The PDK used here is IHP SG13G2 with a modified .lib file: the timing, capacitance and power values were changed, while the .lef, .gds and wire RC files are unchanged. All results below are for the modified .lib, and differ from what the original PDK gives.

## src/rtl/sdram_cmd_pkg.sv

```systemverilog
// sdram_cmd_pkg: command codes, field widths and timing-counter indices for the SDRAM command path
package sdram_cmd_pkg;
  localparam int CMD_W  = 3;
  localparam int BA_W   = 2;
  localparam int ADDR_W = 15;
  localparam int TMR_W  = 8;
  localparam int N_TMR  = 7;
  typedef enum logic [CMD_W-1:0] {
    CMD_NOP = 3'd0,
    CMD_ACT = 3'd1,
    CMD_RD  = 3'd2,
    CMD_WR  = 3'd3,
    CMD_PRE = 3'd4,
    CMD_REF = 3'd5,
    CMD_MRS = 3'd6,
    CMD_RSV = 3'd7
  } cmd_e;
  localparam int I_RCD = 0;
  localparam int I_RP  = 1;
  localparam int I_RC  = 2;
  localparam int I_RAS = 3;
  localparam int I_WR  = 4;
  localparam int I_RFC = 5;
  localparam int I_MRD = 6;
endpackage

```

## src/rtl/sdram_tmr_down.sv

```systemverilog
// sdram_tmr_down: loadable down-counter saturating at 0, with zero flag
import sdram_cmd_pkg::*;
module sdram_tmr_down (
  input  logic             clk,
  input  logic             rst_n,
  input  logic             load,
  input  logic [TMR_W-1:0] load_val,
  output logic             zero
);
  logic [TMR_W-1:0] cnt;
  always_ff @(posedge clk or negedge rst_n)
    if (!rst_n) cnt <= '0;
    else if (load) cnt <= load_val;
    else if (cnt != '0) cnt <= cnt - 1'b1;
  assign zero = (cnt == '0);
endmodule

```

## src/rtl/sdram_cmd_timing_gate.sv

```systemverilog
// sdram_cmd_timing_gate: holds each SDRAM command until its inter-command delays expire, then registers it to the PHY
import sdram_cmd_pkg::*;
module sdram_cmd_timing_gate #(
  parameter int T_RCD = 2,
  parameter int T_RP  = 2,
  parameter int T_RC  = 7,
  parameter int T_RAS = 5,
  parameter int T_WR  = 2,
  parameter int T_RFC = 7,
  parameter int T_MRD = 2
) (
  input  logic              clk,
  input  logic              rst_n,
  input  logic              s_cmd_valid,
  output logic              s_cmd_ready,
  input  logic [CMD_W-1:0]  s_cmd,
  input  logic [BA_W-1:0]   s_ba,
  input  logic [ADDR_W-1:0] s_addr,
  output logic              m_cmd_valid,
  output logic [CMD_W-1:0]  m_cmd,
  output logic [BA_W-1:0]   m_ba,
  output logic [ADDR_W-1:0] m_addr,
  output logic              busy
);
  if (T_RCD < 1 || T_RCD > 256 || T_RP < 1 || T_RP > 256 || T_RC < 1 || T_RC > 256 ||
      T_RAS < 1 || T_RAS > 256 || T_WR < 1 || T_WR > 256 || T_RFC < 1 || T_RFC > 256 ||
      T_MRD < 1 || T_MRD > 256) begin : g_bad_timing
    $error("sdram_cmd_timing_gate: every T_* must lie in 1..256");
  end
  localparam logic [TMR_W-1:0] LV [N_TMR] = '{TMR_W'(T_RCD - 1), TMR_W'(T_RP - 1),
    TMR_W'(T_RC - 1), TMR_W'(T_RAS - 1), TMR_W'(T_WR - 1), TMR_W'(T_RFC - 1), TMR_W'(T_MRD - 1)};
  logic [N_TMR-1:0] ld, z;
  logic acc, cas_ok, act_ok, pre_ok, mrs_ok, fwd;
  genvar i;
  for (i = 0; i < N_TMR; i++) begin : g_tmr
    sdram_tmr_down u_tmr (.clk, .rst_n, .load(ld[i]), .load_val(LV[i]), .zero(z[i]));
  end
  assign cas_ok = z[I_RCD] & z[I_RFC] & z[I_MRD];
  assign act_ok = z[I_RP] & z[I_RC] & z[I_RFC] & z[I_MRD];
  assign pre_ok = z[I_RAS] & z[I_WR] & z[I_RFC] & z[I_MRD];
  assign mrs_ok = z[I_RP] & z[I_RFC] & z[I_MRD];
  always_comb
    s_cmd_ready = (s_cmd == CMD_RD || s_cmd == CMD_WR)  ? cas_ok :
                  (s_cmd == CMD_ACT || s_cmd == CMD_REF) ? act_ok :
                  (s_cmd == CMD_PRE)                     ? pre_ok :
                  (s_cmd == CMD_MRS)                     ? mrs_ok : 1'b1;
  assign acc = s_cmd_valid & s_cmd_ready;
  assign fwd = acc && s_cmd != CMD_NOP && s_cmd != CMD_RSV;
  always_comb begin
    ld        = '0;
    ld[I_RCD] = acc && s_cmd == CMD_ACT;
    ld[I_RC]  = acc && s_cmd == CMD_ACT;
    ld[I_RAS] = acc && s_cmd == CMD_ACT;
    ld[I_RP]  = acc && s_cmd == CMD_PRE;
    ld[I_WR]  = acc && s_cmd == CMD_WR;
    ld[I_RFC] = acc && s_cmd == CMD_REF;
    ld[I_MRD] = acc && s_cmd == CMD_MRS;
  end
  assign busy = ~&z;
  always_ff @(posedge clk or negedge rst_n)
    if (!rst_n) begin
      m_cmd_valid <= 1'b0;
      m_cmd       <= CMD_NOP;
      m_ba        <= '0;
      m_addr      <= '0;
    end else begin
      m_cmd_valid <= fwd;
      m_cmd       <= fwd ? s_cmd : CMD_NOP;
      if (fwd) begin
        m_ba   <= s_ba;
        m_addr <= s_addr;
      end
    end
endmodule

```

## config.mk

```make
export PLATFORM = ihp-sg13g2
export DESIGN_NAME = sdram_cmd_timing_gate
export DESIGN_NICKNAME = d
export VERILOG_FILES = /design/src/rtl/sdram_cmd_pkg.sv /design/src/rtl/sdram_tmr_down.sv /design/src/rtl/sdram_cmd_timing_gate.sv
export SDC_FILE = /design/constraint.sdc
export NUM_CORES = 1
export LEC_CHECK = 0
export BUFFER_PORTS_ARGS = -buffer_cell sg13g2_buf_2
export CAP_MARGIN = 40
export CORE_UTILIZATION = 35
export CTS_BUF_LIST = sg13g2_buf_8
export CTS_CLUSTER_SIZE = 4
export DETAILED_ROUTE_END_ITERATION = 8
export LIB_FILES = /design/modified/sg13g2_stdcell_typ_1p20V_25C.lib
export PLACE_DENSITY_LB_ADDON = 0.2
export SLEW_MARGIN = 20
export SYNTH_ARGS = -nofsm -noshare
export SYNTH_HDL_FRONTEND = slang
export SYNTH_SLANG_ARGS = --single-unit
```

## constraint.sdc

```tcl
create_clock -name clk -period 4.67 [get_ports clk]
set_input_delay 0.467 -clock clk [delete_from_list [all_inputs] [get_ports clk]]
set_output_delay 0.467 -clock clk [all_outputs]
set_load 0.005 [all_outputs]
```

## ihp-sg13g2_excerpts/config.mk

```make
# Some lines of ihp-sg13g2/config.mk
# The design's config.mk overrides what is set with ?=.
export DONT_USE_CELLS += \
sg13g2_lgcp_1 \
sg13g2_sighold \
sg13g2_slgcp_1 \
sg13g2_dfrbp_2
export CORE_MARGIN ?= 17.5
export PLACE_DENSITY ?= 0.65
export MIN_ROUTING_LAYER    ?= Metal2
export MAX_ROUTING_LAYER    ?= Metal5
```

## ihp-sg13g2_excerpts/tech.lef

```lef
# Some lines of ihp-sg13g2/lef/sg13g2_tech.lef
LAYER Metal2
  TYPE ROUTING ;
  DIRECTION VERTICAL ;
  PITCH 0.48 ;
  WIDTH 0.20 ;
END Metal2
LAYER Metal3
  TYPE ROUTING ;
  DIRECTION HORIZONTAL ;
  PITCH 0.42 ;
  WIDTH 0.20 ;
END Metal3
LAYER Metal4
  TYPE ROUTING ;
  DIRECTION VERTICAL ;
  PITCH 0.48 ;
  WIDTH 0.20 ;
END Metal4
LAYER Metal5
  TYPE ROUTING ;
  DIRECTION HORIZONTAL ;
  PITCH 0.42 ;
  WIDTH 0.20 ;
END Metal5
# Some lines of ihp-sg13g2/lef/sg13g2_stdcell.lef
SITE CoreSite
  CLASS CORE ;
  SIZE 0.48 BY 3.78 ;
END CoreSite
```

## ihp-sg13g2_excerpts/setRC.tcl

```tcl
# Some lines of ihp-sg13g2/setRC.tcl
# Resistance in kohm and capacitance in pF, per um of wire. Final timing uses extracted values instead.
set_layer_rc -layer Metal2 -resistance 2.53519E-03 -capacitance 1.69121E-04
set_layer_rc -layer Metal3 -resistance 1.54329E-03 -capacitance 1.82832E-04
set_layer_rc -layer Metal4 -resistance 6.31424E-04 -capacitance 1.66454E-04
set_layer_rc -layer Metal5 -resistance 6.84051E-04 -capacitance 8.57431E-05
set_wire_rc -signal -resistance 2.07259E-03 -capacitance 1.73072E-04
set_wire_rc -clock -resistance 2.48603E-03 -capacitance 1.44812E-04
```

## ihp-sg13g2_excerpts/modified/cells.lib

```liberty
/* modified .lib (not the original values) */
/* An excerpt, not the whole library; the values are the modified ones that the flow read. Cells:
   for some kinds of gate, the type with the most total area after synthesis of run 1. Some cells of
   the worst setup path after layout of run 1 are included. Delay tables are given for some arcs of
   that path, cut to the rows and columns near its slews and loads. Further tables are examples,
   with their first few index points only. Everything else is left out. */
/* /design/modified/sg13g2_stdcell_typ_1p20V_25C.lib (modified) */
library (sg13g2_stdcell_typ_1p20V_25C) {
  delay_model : table_lookup;
  capacitive_load_unit (1,pf);
  leakage_power_unit : "1pW";
  time_unit : "1ns";
  voltage_unit : "1V";
  input_threshold_pct_fall : 50;
  input_threshold_pct_rise : 50;
  nom_voltage : 1.2;
  output_threshold_pct_fall : 50;
  output_threshold_pct_rise : 50;
  slew_lower_threshold_pct_fall : 20;
  slew_lower_threshold_pct_rise : 20;
  slew_upper_threshold_pct_fall : 80;
  slew_upper_threshold_pct_rise : 80;
  power_lut_template (POWER_7x7ds1) {
    variable_1 : input_transition_time;
    variable_2 : total_output_net_capacitance;
  }
  lu_table_template (TIMING_DELAY_7x7ds1) {
    variable_1 : input_net_transition;
    variable_2 : total_output_net_capacitance;
  }
  power_lut_template (passive_POWER_7x1ds1) {
    variable_1 : input_transition_time;
  }
  cell (sg13g2_a21oi_1) {
    area : 9.072;
    cell_leakage_power : 228.954;
    pin (Y) {
      direction : "output";
      function : "!((A1*A2)+B1)";
      timing () {
        related_pin : "A1";
        timing_sense : negative_unate;
        timing_type : combinational;
        cell_rise (TIMING_DELAY_7x7ds1) {
          index_1 ("0.0186, 0.0966");
          index_2 ("0.001, 0.0234, 0.039");
          values ( \
            "0.0422192, 0.160833, 0.241862", \
            "0.065383, 0.190046, 0.271457" \
          );
        }
      }
    }
    pin (A1) {
      direction : "input";
      capacitance : 0.00295364;
    }
    pin (A2) {
      direction : "input";
      capacitance : 0.0029885;
    }
    pin (B1) {
      direction : "input";
      capacitance : 0.00282072;
    }
  }
  cell (sg13g2_and2_1) {
    area : 9.072;
    cell_leakage_power : 196.782;
    pin (X) {
      direction : "output";
      function : "(A*B)";
      timing () {
        related_pin : "A";
        timing_sense : positive_unate;
        timing_type : combinational;
        cell_rise (TIMING_DELAY_7x7ds1) {
          index_1 ("0.0186, 0.0966");
          index_2 ("0.001, 0.0234, 0.039");
          values ( \
            "0.0550269, 0.112118, 0.148392", \
            "0.0817444, 0.139643, 0.175854" \
          );
        }
      }
    }
    pin (A) {
      direction : "input";
      capacitance : 0.0022883;
    }
    pin (B) {
      direction : "input";
      capacitance : 0.00228251;
    }
  }
  cell (sg13g2_buf_2) {
    area : 9.072;
    pin (X) {
      direction : "output";
      function : "A";
      timing () {
        related_pin : "A";
        timing_sense : positive_unate;
        timing_type : combinational;
        cell_rise (TIMING_DELAY_7x7ds1) {
          index_1 ("0.0186, 0.0966");
          index_2 ("0.001, 0.0468, 0.078");
          values ( \
            "0.0678426, 0.152704, 0.20566", \
            "0.113145, 0.199315, 0.252212" \
          );
        }
      }
    }
    pin (A) {
      direction : "input";
      capacitance : 0.00227876;
    }
  }
  cell (sg13g2_buf_8) {
    area : 23.5872;
    cell_leakage_power : 1025.18;
    pin (X) {
      direction : "output";
      function : "A";
    }
    pin (A) {
      direction : "input";
      capacitance : 0.00745223;
    }
  }
  cell (sg13g2_dfrbpq_1) {
    area : 48.9888;
    cell_leakage_power : 694.302;
    pin (Q) {
      direction : "output";
      function : "IQ";
      timing () {
        related_pin : "CLK";
        timing_sense : non_unate;
        timing_type : rising_edge;
        cell_fall (TIMING_DELAY_7x7ds1) {
          index_1 ("0.0186, 0.0966");
          index_2 ("0.001, 0.0234");
          values ( \
            "0.165085, 0.223756", \
            "0.205327, 0.264133" \
          );
        }
      }
    }
    pin (CLK) {
      direction : "input";
      capacitance : 0.00229883;
      internal_power () {
        rise_power (passive_POWER_7x1ds1) {
          index_1 ("0.0186, 0.0966");
          values ( \
            "0.0151341, 0.0146049" \
          );
        }
      }
    }
    pin (D) {
      direction : "input";
      capacitance : 0.00117828;
    }
    pin (RESET_B) {
      direction : "input";
      capacitance : 0.00422193;
    }
    ff (IQ,IQN) {
      clear : "RESET_B'";
      clocked_on : "CLK";
      next_state : "D";
    }
  }
  cell (sg13g2_inv_1) {
    area : 5.4432;
    cell_leakage_power : 105.845;
    pin (Y) {
      direction : "output";
      function : "!(A)";
      timing () {
        related_pin : "A";
        timing_sense : negative_unate;
        timing_type : combinational;
        cell_rise (TIMING_DELAY_7x7ds1) {
          index_1 ("0.0186, 0.0966");
          index_2 ("0.001, 0.0234");
          values ( \
            "0.0238551, 0.0984804", \
            "0.0462067, 0.14776" \
          );
        }
      }
    }
    pin (A) {
      direction : "input";
      capacitance : 0.00301082;
    }
  }
  cell (sg13g2_mux2_1) {
    area : 18.144;
    cell_leakage_power : 248.802;
    pin (X) {
      direction : "output";
      function : "(!S*A0)+(S*A1)";
      timing () {
        related_pin : "A0";
        timing_sense : positive_unate;
        timing_type : combinational;
        cell_rise (TIMING_DELAY_7x7ds1) {
          index_1 ("0.0186, 0.0966, 0.174");
          index_2 ("0.001, 0.0234, 0.039");
          values ( \
            "0.0769849, 0.1458, 0.189055", \
            "0.111591, 0.18073, 0.22408", \
            "0.13514, 0.20515, 0.248638" \
          );
        }
      }
      internal_power () {
        related_pin : "S";
        rise_power (POWER_7x7ds1) {
          index_1 ("0.0186, 0.0966, 0.174");
          index_2 ("0.001, 0.0234");
          values ( \
            "0.0108014, 0.0112543", \
            "0.0106927, 0.0111226", \
            "0.0106555, 0.0110012" \
          );
        }
      }
    }
    pin (A0) {
      direction : "input";
      capacitance : 0.00208541;
    }
    pin (A1) {
      direction : "input";
      capacitance : 0.00216346;
    }
    pin (S) {
      direction : "input";
      capacitance : 0.00378773;
    }
  }
  cell (sg13g2_nand2_1) {
    area : 7.2576;
    cell_leakage_power : 147.055;
    pin (Y) {
      direction : "output";
      function : "!(A*B)";
      timing () {
        related_pin : "A";
        timing_sense : negative_unate;
        timing_type : combinational;
        cell_rise (TIMING_DELAY_7x7ds1) {
          index_1 ("0.174, 0.3294");
          index_2 ("0.001, 0.0234");
          values ( \
            "0.0493032, 0.14861", \
            "0.0612748, 0.196273" \
          );
        }
      }
    }
    pin (A) {
      direction : "input";
      capacitance : 0.00216445;
    }
    pin (B) {
      direction : "input";
      capacitance : 0.00223359;
    }
  }
  cell (sg13g2_nor2_1) {
    area : 7.2576;
    cell_leakage_power : 93.7036;
    pin (Y) {
      direction : "output";
      function : "!(A+B)";
      internal_power () {
        related_pin : "B";
        rise_power (POWER_7x7ds1) {
          index_1 ("0.0186, 0.0966");
          index_2 ("0.001, 0.0234, 0.039");
          values ( \
            "0.00210409, 0.00249764, 0.0025", \
            "0.00202551, 0.00225905, 0.0022925" \
          );
        }
      }
    }
    pin (A) {
      direction : "input";
      capacitance : 0.00237173;
    }
    pin (B) {
      direction : "input";
      capacitance : 0.00227687;
    }
  }
  cell (sg13g2_nor4_2) {
    area : 21.7728;
    pin (Y) {
      direction : "output";
      function : "!(A+B+C+D)";
      timing () {
        related_pin : "A";
        timing_sense : negative_unate;
        timing_type : combinational;
        cell_rise (TIMING_DELAY_7x7ds1) {
          index_1 ("0.0186, 0.0966, 0.174");
          index_2 ("0.001, 0.0468");
          values ( \
            "0.159022, 0.552143", \
            "0.195424, 0.589332", \
            "0.219239, 0.617265" \
          );
        }
      }
    }
    pin (A) {
      direction : "input";
      capacitance : 0.00449193;
    }
    pin (B) {
      direction : "input";
      capacitance : 0.00445938;
    }
    pin (C) {
      direction : "input";
      capacitance : 0.00442421;
    }
    pin (D) {
      direction : "input";
      capacitance : 0.0043165;
    }
  }
  cell (sg13g2_o21ai_1) {
    area : 9.072;
    cell_leakage_power : 182.362;
    pin (Y) {
      direction : "output";
      function : "!((A1+A2)*B1)";
      timing () {
        related_pin : "A1";
        timing_sense : negative_unate;
        timing_type : combinational;
        cell_rise (TIMING_DELAY_7x7ds1) {
          index_1 ("0.174, 0.3294, 0.6408");
          index_2 ("0.001, 0.0234");
          values ( \
            "0.0979402, 0.244038", \
            "0.120555, 0.287688", \
            "0.152273, 0.360368" \
          );
        }
      }
    }
    pin (A1) {
      direction : "input";
      capacitance : 0.0034727;
    }
    pin (A2) {
      direction : "input";
      capacitance : 0.00344082;
    }
    pin (B1) {
      direction : "input";
      capacitance : 0.00330592;
    }
  }
  cell (sg13g2_or2_1) {
    area : 9.072;
    cell_leakage_power : 214.854;
    pin (X) {
      direction : "output";
      function : "(A+B)";
      timing () {
        related_pin : "A";
        timing_sense : positive_unate;
        timing_type : combinational;
        cell_rise (TIMING_DELAY_7x7ds1) {
          index_1 ("0.0186, 0.0966");
          index_2 ("0.001, 0.0234");
          values ( \
            "0.0552394, 0.119894", \
            "0.0916598, 0.156827" \
          );
        }
      }
    }
    pin (A) {
      direction : "input";
      capacitance : 0.0021725;
    }
    pin (B) {
      direction : "input";
      capacitance : 0.00202147;
    }
  }
  cell (sg13g2_xnor2_1) {
    area : 14.5152;
    cell_leakage_power : 194.767;
    pin (Y) {
      direction : "output";
      function : "!(A^B)";
      timing () {
        related_pin : "A";
        timing_sense : non_unate;
        timing_type : combinational;
        cell_rise (TIMING_DELAY_7x7ds1) {
          index_1 ("0.0186, 0.0966");
          index_2 ("0.001, 0.0234, 0.039");
          values ( \
            "0.0587478, 0.201328, 0.298455", \
            "0.0884928, 0.23607, 0.333589" \
          );
        }
      }
    }
    pin (A) {
      direction : "input";
      capacitance : 0.00421634;
    }
    pin (B) {
      direction : "input";
      capacitance : 0.00381623;
    }
  }
}
```

(results with the modified .lib)
==> The excerpt's cells in the synthesized netlist of run 1 <==
{ "synth_cell_usage": {"columns": ["lib_cell", "count", "area_um2"], "rows": [
  ["dfrbpq_1", 77, 3772.1],
  ["mux2_1", 18, 326.6],
  ["nor2_1", 36, 261.3],
  ["o21ai_1", 21, 190.5],
  ["a21oi_1", 19, 172.4],
  ["nand2_1", 22, 159.7],
  ["xnor2_1", 9, 130.6],
  ["and2_1", 12, 108.9],
  ["nor4_2", 3, 65.3],
  ["inv_1", 11, 59.9],
  ["or2_1", 6, 54.4],
  ["buf_8", 1, 23.6],
  ["buf_2", 2, 18.1],
  ["other types (15)", 89, 956.2],
  ["total", 326, 6299.6]
]} }

==> Worst setup path after layout of run 1, arc by arc <==
With extracted wires. A load is pins plus wire; the timer also models wire resistance, so a delay can differ from the table's value at that load.
{ "layout_launch": {"kind": "reg2out", "launch_clk_at_ns": 0.2568} }
{ "layout_arcs": {"columns": ["lib_cell", "pins", "edge_in_out", "input_wire_delay_ns", "input_transition_ns", "fanout", "load_pF", "cell_delay_ns"], "rows": [
  ["dfrbpq_1", "CLK -> Q", "rise -> fall", 0.0000, 0.0334, 4, 0.0160, 0.2119],
  ["nor4_2", "A -> Y", "fall -> rise", 0.0001, 0.0610, 2, 0.0061, 0.2228],
  ["nand3_1", "C -> Y", "rise -> fall", 0.0000, 0.1650, 4, 0.0241, 0.2286],
  ["o21ai_1", "A1 -> Y", "fall -> rise", 0.0006, 0.2006, 3, 0.0120, 0.1752],
  ["nand4_1", "A -> Y", "rise -> fall", 0.0001, 0.1384, 5, 0.0244, 0.2684],
  ["nand2_1", "A -> Y", "fall -> rise", 0.0002, 0.2671, 1, 0.0082, 0.0951],
  ["buf_2", "A -> X", "rise -> rise", 0.0001, 0.0766, 1, 0.0077, 0.1141]
]} }
{ "layout_capture": {"arrival_ns": 1.5741, "required_time_ns": 4.2030, "path_slack_ns": 2.6289} }

(results with the modified .lib)
==> impl_metrics.py, run 1 <==
metrics = {
    "outcome": {
        "status": "finished with violations",
        "violations": "max-fanout violations",
    },
    "sta": {
        "finalSetupViolations": 0,
        "worst_slack_ns": 2.63,
        "timing.fmax_mhz": 490,
        "relSlewSlack_pct": 81.7,
        "min_period_over_period_pct": 43.7,
        "hold_slack_ns": 0.290,
        "min_period_ns": 2.04,
        "rsz0062_at_grt": "false",
        "tns_ns": 0,
        "hold_viol": 0,
        "skew_ns": 0.00566,
        "drv_fanout": 1,
        "tightestPinTransition_ns": 0.460,
        "maxSlewViolCount": 0,
    },
    "global_routing": {
        "grt_usage_pct": 4.79,
        "antenna_found_initial": 0,
        "grt_first_pass_wirelength_um": 15700,
        "grt_pass1_vias": 2577,
        "grt-ovfl-total": 0,
        "grt_start_max_net_pins": 17,
    },
    "route": {
        "routed_wl_um": 9670,
        "vias_per_cell": 6.11,
        "wl_per_cell_um": 23.9,
        "dr.pass1.iters": 4,
        "drcViolationCount": 0,
        "drtIter0Drc": 87,
        "num_vias": 2473,
        "antenna_left": 0,
    },
    "floorplanning": {
        "start_util_pct": 35.7,
        "n_tap_cell": 0,
        "fp.dieArea_mm2": 0.0286,
        "die_h_um": 169,
        "coreArea_mm2": 0.0177,
        "num_rows": 35,
        "die_w_um": 169,
        "ios": 46,
    },
    "cts": {
        "cts_buffers": 17,
        "clock_latency_ns": 0.26,
        "cts_tree": "done",
        "cts-root-buf": "buf_8",
        "cts.sinks": 77,
        "clk_pin_slew_ns": 0.03,
        "cts_hold_buf": 0,
        "cts_setup_buffers": 0,
        "ctsResizeCount": 0,
        "clock_tree.buffer_depth": 2,
        "htreeDepth": 4,
    },
    "setup_path": {
        "crit_slowest_cell": "nand4_1",
        "critical_path_class": "register to primary output",
        "cp-end-kind": "primary output",
        "cp_data_arrival_time_ns": 1.57,
        "crit_family": "simple AND/OR/NAND/NOR gates",
        "cp.depth": 6,
        "crit_required_ns": 4.20,
        "path_buf_inv": 1,
        "reg2reg_from": "g_tmr[5].u_tmr.cnt[4]$_DFFE_PN0P_",
        "rr_endpoint": "m_addr[0]$_DFFE_PN0P_",
        "r2r_cells": 7,
        "cp_max_fo": 5,
        "crit_chain": "nor4_2 > nand3_1 > o21ai_1 > nand4_1 > nand2_1 > buf_2",
        "crit_start": "g_tmr[5].u_tmr.cnt[4]$_DFFE_PN0P_",
        "cp-endpoint": "s_cmd_ready",
        "rrSetupSlack_ns": 2.71,
        "critPathMaxStageDelay_ns": 0.27,
        "critPathLaunchType": "register",
    },
    "cells_and_area": {
        "layout_commonest_cell": "dfrbpq_1",
        "final_cell_mix": "dfrbpq_1 (77), buf_2 (45), nor2_1 (36)",
        "area_growth_pct": 14.3,
        "stdcell_count": 405,
        "drive_gt1_share_pct": 17.0,
        "n_antenna_cell": 0,
        "nets": 427,
    },
    "logic_synthesis": {
        "yosysWarnings": 1,
        "synth_cell_type_count": 28,
        "synthFlopType": "dfrbpq_1",
        "syn_nets": 349,
        "syn_area_mm2": 0.00630,
        "seq_area_frac_synth_pct": 59.9,
        "syn_inst": 326,
        "avgSynthCellArea_um2": 19.3,
        "ys_seq_elements": 77,
    },
    "power": {
        "p_total_mw": 2.75,
        "p_leak_nw": 913,
        "peakVddDrop_mv": 6.89,
        "power.density_mw_per_mm2": 382,
    },
    "placement": {
        "dpl.cell_count": 385,
        "place_congestion": 0.466,
        "place_worst_setup_slack_ns": 2.52,
        "io_buffers": 45,
        "dp_hpwl_um": 7330,
    },
    "flow_run": {
        "drv_cap": 0,
    },
    "worst_hold_path": {
        "hp-class": "register to register",
    },
}
## per-layer routing
metal / GRT usage, % / routed length (um) / vias up
Metal1: - / - / 1352
Metal2: 10.9 / 4840 / 1092
Metal3: 8.45 / 4740 / 27
Metal4: 0 / 89 / 2
Metal5: 0 / 2 / -
## synthesized netlist by cell type, types with 9 or more instances
library cell / number / area (um2)
inv_1: 11 / 59.9
nor3_1: 15 / 136
nand2_1: 22 / 160
o21ai_1: 21 / 191
dfrbpq_1: 77 / 3770
nor4_1: 10 / 109
and2_1: 12 / 109
nand4_1: 9 / 98.0
nor2b_1: 11 / 99.8
nor2_1: 36 / 261
xnor2_1: 9 / 131
mux2_1: 18 / 327
nand2b_1: 13 / 118
a21oi_1: 19 / 172
## cell families after synthesis
kind of cell	synth area share (%)
AO/OA/AOI/OAI	7.40
XOR/XNOR	3.46
buffers and inverters	1.84
flip-flops	59.9
multiplexers	5.18
AND/OR/NAND/NOR	22.2
## sequential cells by signal, indices dropped and copies added, names as in the netlist
name,cells
m_cmd_valid,1
g_tmr.u_tmr.cnt,56
m_addr,15
m_ba,2
m_cmd,3
## stage by stage
| stage | utilization [%] | cell area, um2 |
|---|---|---|
| floorplan | - | 6300 |
| global placement | 38.4 | 6780 |
| detailed placement | 38.4 | 6780 |
| CTS | 40.8 | 7200 |
| global route | 40.8 | 7200 |
| finish | 40.8 | 7200 |
## worst register-to-register path, delay by kind of cell (launching register included)
kind	cells	stage delay (ns)
buffers and inverters	1	0.28
flip-flops	1	0.21
AND/OR/NAND/NOR	3	0.72
AO/OA/AOI/OAI	2	0.42
multiplexers	1	0.21
## worst min path at each step
stage / start / end / cells after the start / slack (ns)
6_report: g_tmr[6].u_tmr.cnt[0]$_DFFE_PN0P_ / g_tmr[6].u_tmr.cnt[0]$_DFFE_PN0P_ / 1 / 0.29
3_5_place_dp: g_tmr[6].u_tmr.cnt[0]$_DFFE_PN0P_ / g_tmr[6].u_tmr.cnt[0]$_DFFE_PN0P_ / 1 / 0.29
2_1_floorplan: g_tmr[6].u_tmr.cnt[0]$_DFFE_PN0P_ / g_tmr[6].u_tmr.cnt[0]$_DFFE_PN0P_ / 1 / 0.26
4_1_cts: g_tmr[6].u_tmr.cnt[0]$_DFFE_PN0P_ / g_tmr[6].u_tmr.cnt[0]$_DFFE_PN0P_ / 1 / 0.30
3_3_place_gp: g_tmr[6].u_tmr.cnt[0]$_DFFE_PN0P_ / g_tmr[6].u_tmr.cnt[0]$_DFFE_PN0P_ / 1 / 0.28
5_1_grt: g_tmr[6].u_tmr.cnt[0]$_DFFE_PN0P_ / g_tmr[6].u_tmr.cnt[0]$_DFFE_PN0P_ / 1 / 0.32
## layout make-up
cell class,count,area (um2)
clock buffers,17,401
clock inverters,3,16.3
fillers,1087,10500
inverters,11,59.9
multi-input cells,234,2410
flip-flops and latches,77,3770
repair buffers,63,539
## power breakdown
part	switching, mW	internal (mW)
registers	0.101	1.68
clock network	0.155	0.385
logic	0.165	0.271
Note: power is estimated with default switching activity, not from simulation.
==> run 2: changes to the inputs <==
==> constraint.sdc (replaced) <==
create_clock -name clk -period 2 [get_ports clk]
set_input_delay 0.2 -clock clk [delete_from_list [all_inputs] [get_ports clk]]
set_output_delay 0.2 -clock clk [all_outputs]
set_load 0.005 [all_outputs]
(results with the modified .lib)
==> run 2 against run 1 <==
  * Total power up 130%
  * Critical endpoint is now m_addr[10]$_DFFE_PN0P_
  * Final area up 0.23%
  * Clock power up 130%
  * The run still ends with max-fanout violations unresolved
  * Sequential share of layout area down 0.12 points
==> impl_metrics.py, run 2 (synthesis gave the netlist of run 1 again) <==
metrics = {
    "outcome": {
        "status": "finished with violations",
        "violations": "max-fanout violations",
    },
    "cells_and_area": {
        "fillCellCount": 1076,
        "final_cell_mix": "dfrbpq_1 (77), buf_2 (46), nor2_1 (36)",
        "regArea_mm2": 0.00377,
        "largest_register": "g_tmr.u_tmr.cnt",
        "multi_input_area_mm2": 0.00241,
        "area_growth_pct": 14.5,
        "top_regs": "g_tmr.u_tmr.cnt: 56 flops, m_addr: 15 flops, m_cmd: 3 flops",
        "largest_reg_flops": 56,
        "n_antenna_cell": 0,
        "nets": 429,
        "fin_util_pct": 40.9,
        "drive_gt1_share_pct": 17.2,
        "layout_commonest_cell": "dfrbpq_1",
    },
    "cts": {
        "cts_hold_buf": 0,
        "clk_pin_slew_ns": 0.04,
        "cts.sinks": 77,
        "clock_tree.buffer_depth": 2,
        "cts-root-buf": "buf_8",
        "htreeDepth": 4,
        "cts_buffers": 17,
        "ctsResizeCount": 0,
        "clock_latency_ns": 0.27,
        "cts_setup_buffers": 0,
        "cts_tree": "done",
    },
    "route": {
        "wl_per_cell_um": 24.3,
        "top_layer": "Metal4",
        "num_vias": 2501,
        "route.metal4.wl_um": 101,
        "routed_wl_um": 9900,
        "drt-metal2-wl_um": 5030,
        "antenna_left": 0,
        "drtIter0Drc": 140,
        "drcViolationCount": 0,
        "dr.pass1.iters": 4,
        "metal3_wirelength_um": 4770,
        "vias_per_cell": 6.14,
    },
    "sta": {
        "timing.fmax_mhz": 546,
        "min_period_ns": 1.83,
        "drv_fanout": 1,
        "finalSetupViolations": 0,
        "tightestPinTransition_ns": 0.477,
        "relSlewSlack_pct": 81.0,
        "rsz0062_at_grt": "false",
        "hold_slack_ns": 0.134,
        "maxSlewViolCount": 0,
        "min_period_over_period_pct": 91.5,
        "skew_ns": 0.00506,
        "hold_viol": 0,
        "tns_ns": 0,
    },
    "power": {
        "p_int_mw": 5.45,
        "peakVddDrop_mv": 5.28,
        "power_switching_uw": 980,
        "swShare_pct": 15.2,
        "seqPwrFrac_pct": 64.6,
        "power.density_mw_per_mm2": 891,
        "p_total_mw": 6.43,
        "pwr-share-comb_pct": 15.9,
        "p_leak_nw": 914,
        "clock_power_share_pct": 19.4,
    },
    "floorplanning": {
        "die_h_um": 169,
        "ios": 46,
        "start_util_pct": 35.7,
        "coreArea_mm2": 0.0177,
        "num_rows": 35,
        "fp.dieArea_mm2": 0.0286,
        "n_tap_cell": 0,
        "die_w_um": 169,
    },
    "setup_path": {
        "crit_required_ns": 2.14,
        "critical_path_class": "register to register",
        "critPathLaunchType": "register",
        "cp-end-kind": "register",
        "cp_data_arrival_time_ns": 1.97,
        "cp_max_fo": 8,
    },
    "placement": {
        "io_buffers": 45,
        "dp_hpwl_um": 7520,
        "place_congestion": 0.479,
    },
    "flow_run": {
        "drv_cap": 0,
    },
    "worst_hold_path": {
        "hp-class": "input pin to register",
    },
    "global_routing": {
        "grt_start_max_net_pins": 17,
        "antenna_found_initial": 0,
        "grt_first_pass_wirelength_um": 16000,
        "grt_usage_pct": 4.95,
        "grt_pass1_vias": 2638,
        "grt-ovfl-total": 0,
    },
}
## run 2: cell count changes in the layout (fill, tap and decap cells not counted), sizes merged
cell | previous run | this run
buf | 80 | 82
## run 2: area by class of cell
class                           instances  area share (%)
Clock buffer                           17            5.56
Clock inverter                          3           0.226
Inverter                               11           0.830
Timing Repair Buffer                   65            7.69
Sequential cell                        77            52.3
Multi-Input combinational cell        234            33.4
## run 2: power by group through the flow
stage               combinational [mW]  sequential [mW]  clock [mW]
finish                            1.02             4.15        1.25
global route                      1.16             4.21        1.34
CTS                               1.03             4.16        1.27
detailed placement                1.03             4.19           0
global placement                  1.01             4.18           0
floorplan                        0.737             4.13           0
## run 2: metal layers
layer	up-vias	track usage, %
Metal4	0	0
Metal1	1358	-
Metal3	26	8.55
Metal5	-	0
Metal2	1117	11.5
## run 2: worst paths after layout
path | from | endpoint | slack (ns) | depth (start not counted)
worst max-delay path | g_tmr[5].u_tmr.cnt[4]$_DFFE_PN0P_ | m_addr[10]$_DFFE_PN0P_ | 0.17 | 7
min in group asynchronous | rst_n | g_tmr[2].u_tmr.cnt[4]$_DFFE_PN0P_ | 0.19 | 1
worst max register to register | g_tmr[5].u_tmr.cnt[4]$_DFFE_PN0P_ | m_addr[10]$_DFFE_PN0P_ | 0.17 | 7
worst min register to register | g_tmr[6].u_tmr.cnt[0]$_DFFE_PN0P_ | g_tmr[6].u_tmr.cnt[0]$_DFFE_PN0P_ | 0.29 | 1
worst min-delay path | s_addr[11] | m_addr[11]$_DFFE_PN0P_ | 0.13 | 2
max in group asynchronous | rst_n | g_tmr[0].u_tmr.cnt[0]$_DFFE_PN0P_ | 1.22 | 3
## run 2: critical path, stage by stage (launching register included)
cell and delay (ns):
dfrbpq_1 0.21, nor4_2 0.23, nand3_1 0.20, o21ai_1 0.17, nand4_1 0.27, a21oi_2 0.21
buf_2 0.22, mux2_1 0.19
## run 2: through the flow
step	area, um2	worst slack [ns]	cells
6_report	7220	0.170	407
2_1_floorplan	6300	0.535	326
4_1_cts	7220	0.178	407
3_3_place_gp	6800	0.201	387
3_5_place_dp	6800	0.172	387
5_1_grt	7220	0.00258	407
==> run 3: changes to the inputs <==
--- a/config.mk
+++ b/config.mk
@@ -5,7 +5,7 @@
 export SDC_FILE = /design/constraint.sdc
 export NUM_CORES = 1
 export LEC_CHECK = 0
-export BUFFER_PORTS_ARGS = -buffer_cell sg13g2_buf_2
+export BUFFER_PORTS_ARGS = -buffer_cell sg13g2_buf_1
 export CAP_MARGIN = 40
 export CORE_UTILIZATION = 35
 export CTS_BUF_LIST = sg13g2_buf_8
(results with the modified .lib)
==> run 3 against run 2 <==
  * The flow still finishes with violations (max-fanout violations)
  * Worst setup slack better by 0.095 ns
  * Final area is 0.88% lower
  * Register-to-register slack improved by 0.095 ns
  * Combinational power down 4%
  * Clock power hardly changed
  * Wire length is 1.6% lower
  * Via count is 0.80% higher
  * Sequential power about the same
  * Global-route usage about the same
  * Critical endpoint is now m_addr[12]$_DFFE_PN0P_
  * Largest cell class unchanged
==> impl_metrics.py, run 3 (synthesis gave the netlist of run 1 again) <==
metrics = {
    "outcome": {
        "status": "finished with violations",
        "violations": "max-fanout violations",
    },
    "power": {
        "p_leak_nw": 918,
        "p_total_mw": 6.39,
        "peakVddDrop_mv": 10.1,
        "power.density_mw_per_mm2": 893,
    },
    "cts": {
        "htreeDepth": 4,
        "cts_buffers": 17,
        "cts.sinks": 77,
        "cts_hold_buf": 0,
        "clk_pin_slew_ns": 0.03,
        "clock_tree.buffer_depth": 2,
        "clock_latency_ns": 0.27,
        "cts_tree": "done",
        "cts_setup_buffers": 0,
        "cts-root-buf": "buf_8",
    },
    "route": {
        "vias_per_cell": 6.18,
        "num_vias": 2521,
        "antenna_left": 0,
        "wl_per_cell_um": 23.9,
        "drtIter0Drc": 116,
        "drcViolationCount": 0,
        "routed_wl_um": 9750,
        "dr.pass1.iters": 4,
    },
    "placement": {
        "io_buffers": 45,
        "place_worst_setup_slack_ns": 0.197,
        "dp_hpwl_um": 7440,
        "placed_area_mm2": 0.00672,
        "dpl.cell_count": 388,
        "place_congestion": 0.476,
    },
    "sta": {
        "min_period_ns": 1.73,
        "timing.fmax_mhz": 576,
        "skew_ns": 0.00583,
        "min_period_over_period_pct": 86.7,
        "tns_ns": 0,
        "rsz0062_at_grt": "false",
        "finalSetupViolations": 0,
        "worst_slack_ns": 0.265,
        "tightestPinTransition_ns": 0.525,
        "relSlewSlack_pct": 79.1,
        "maxSlewViolCount": 0,
        "hold_slack_ns": 0.133,
        "drv_fanout": 1,
        "hold_viol": 0,
    },
    "worst_hold_path": {
        "min_to": "m_addr[8]$_DFFE_PN0P_",
        "hp-class": "input pin to register",
        "min-delay-start": "s_addr[8]",
        "min_delay_path_depth": 2,
    },
    "cells_and_area": {
        "regArea_mm2": 0.00377,
        "fin_util_pct": 40.5,
        "stdcell_count": 408,
        "area_growth_pct": 13.5,
        "fillCellCount": 1076,
        "final_cell_mix": "dfrbpq_1 (77), buf_1 (65), nor2_1 (36)",
        "largest_register": "g_tmr.u_tmr.cnt",
        "design_area_mm2": 0.00715,
        "layout_commonest_cell": "dfrbpq_1",
        "multi_input_area_mm2": 0.00242,
        "largest_reg_flops": 56,
        "nets": 430,
        "top_regs": "g_tmr.u_tmr.cnt: 56 flops, m_addr: 15 flops, m_cmd: 3 flops",
        "drive_gt1_share_pct": 6.37,
        "n_antenna_cell": 0,
    },
    "setup_path": {
        "critical_path_class": "register to register",
        "path_buf_inv": 1,
        "rr_endpoint": "m_addr[12]$_DFFE_PN0P_",
        "r2r_cells": 7,
        "reg2reg_from": "g_tmr[5].u_tmr.cnt[4]$_DFFE_PN0P_",
        "cp-end-kind": "register",
        "cp_max_fo": 7,
        "crit_required_ns": 2.14,
        "cp_data_arrival_time_ns": 1.87,
        "crit_family": "simple AND/OR/NAND/NOR gates",
        "crit_slowest_cell": "nor4_2",
        "critPathMaxStageDelay_ns": 0.24,
        "rrSetupSlack_ns": 0.27,
        "critPathLaunchType": "register",
        "crit_chain": "nor4_2 > nand3_1 > nor3_2 > nand2_1 > a21oi_2 > buf_2 > mux2_1",
    },
    "global_routing": {
        "grt_start_max_net_pins": 17,
        "grt-ovfl-total": 0,
        "grt_usage_pct": 4.93,
        "grt_first_pass_wirelength_um": 16100,
        "grt_pass1_vias": 2699,
        "antenna_found_initial": 0,
    },
    "floorplanning": {
        "coreArea_mm2": 0.0177,
        "die_w_um": 169,
        "num_rows": 35,
        "ios": 46,
        "start_util_pct": 35.7,
        "n_tap_cell": 0,
        "die_h_um": 169,
        "fp.dieArea_mm2": 0.0286,
    },
    "flow_run": {
        "drv_cap": 0,
    },
}
[run 3: cell count changes in the layout (fill, tap and decap cells not counted)]
| cell | before | now |
|---|---|---|
| buf_2 | 46 | 1 |
| buf_1 | 19 | 65 |
| nor4_2 | 3 | 4 |
| nor4_1 | 10 | 9 |
[run 3: power by group]
part / internal [mW] / switching, mW / total, mW
Sequential: 3.91 / 0.235 / 4.15
Clock: 0.899 / 0.357 / 1.26
Combinational: 0.592 / 0.390 / 0.983
Total: 5.40 / 0.982 / 6.39
[run 3: area by class of cell]
type,count,area share [%]
Sequential cell,77,52.7
Clock inverter,3,0.228
Multi-Input combinational cell,234,33.9
Clock buffer,17,5.61
Timing Repair Buffer,66,6.72
Inverter,11,0.837
[run 3: metal layers]
layer | wire length, um | GRT usage [%]
Metal2 | 4810 | 11.1
Metal3 | 4820 | 8.79
Metal4 | 123 | 0
Metal5 | 0 | 0
[run 3: timing repair]
action | 4_1_cts | 5_1_grt
endpoints found under the hold margin | 0 | 0
resized for setup | 0 | 2
endpoints found under the setup margin | 0 | 7
[run 3: worst max-delay path by stage]
| stage | start | end | slack, ns | cells past startpoint |
|---|---|---|---|---|
| after floorplan | g_tmr[3].u_tmr.cnt[3]$_DFFE_PN0P_ | m_addr[10]$_DFFE_PN0P_ | 0.53 | 8 |
| after global placement | g_tmr[0].u_tmr.cnt[1]$_DFFE_PN0P_ | m_ba[1]$_DFFE_PN0P_ | 0.22 | 7 |
| after detailed placement | g_tmr[5].u_tmr.cnt[4]$_DFFE_PN0P_ | m_addr[12]$_DFFE_PN0P_ | 0.20 | 7 |
| after CTS | g_tmr[5].u_tmr.cnt[4]$_DFFE_PN0P_ | m_addr[12]$_DFFE_PN0P_ | 0.18 | 7 |
| after global routing | g_tmr[4].u_tmr.cnt[5]$_DFFE_PN0P_ | g_tmr[1].u_tmr.cnt[2]$_DFFE_PN0P_ | 0.04 | 7 |
| final | g_tmr[5].u_tmr.cnt[4]$_DFFE_PN0P_ | m_addr[12]$_DFFE_PN0P_ | 0.27 | 7 |
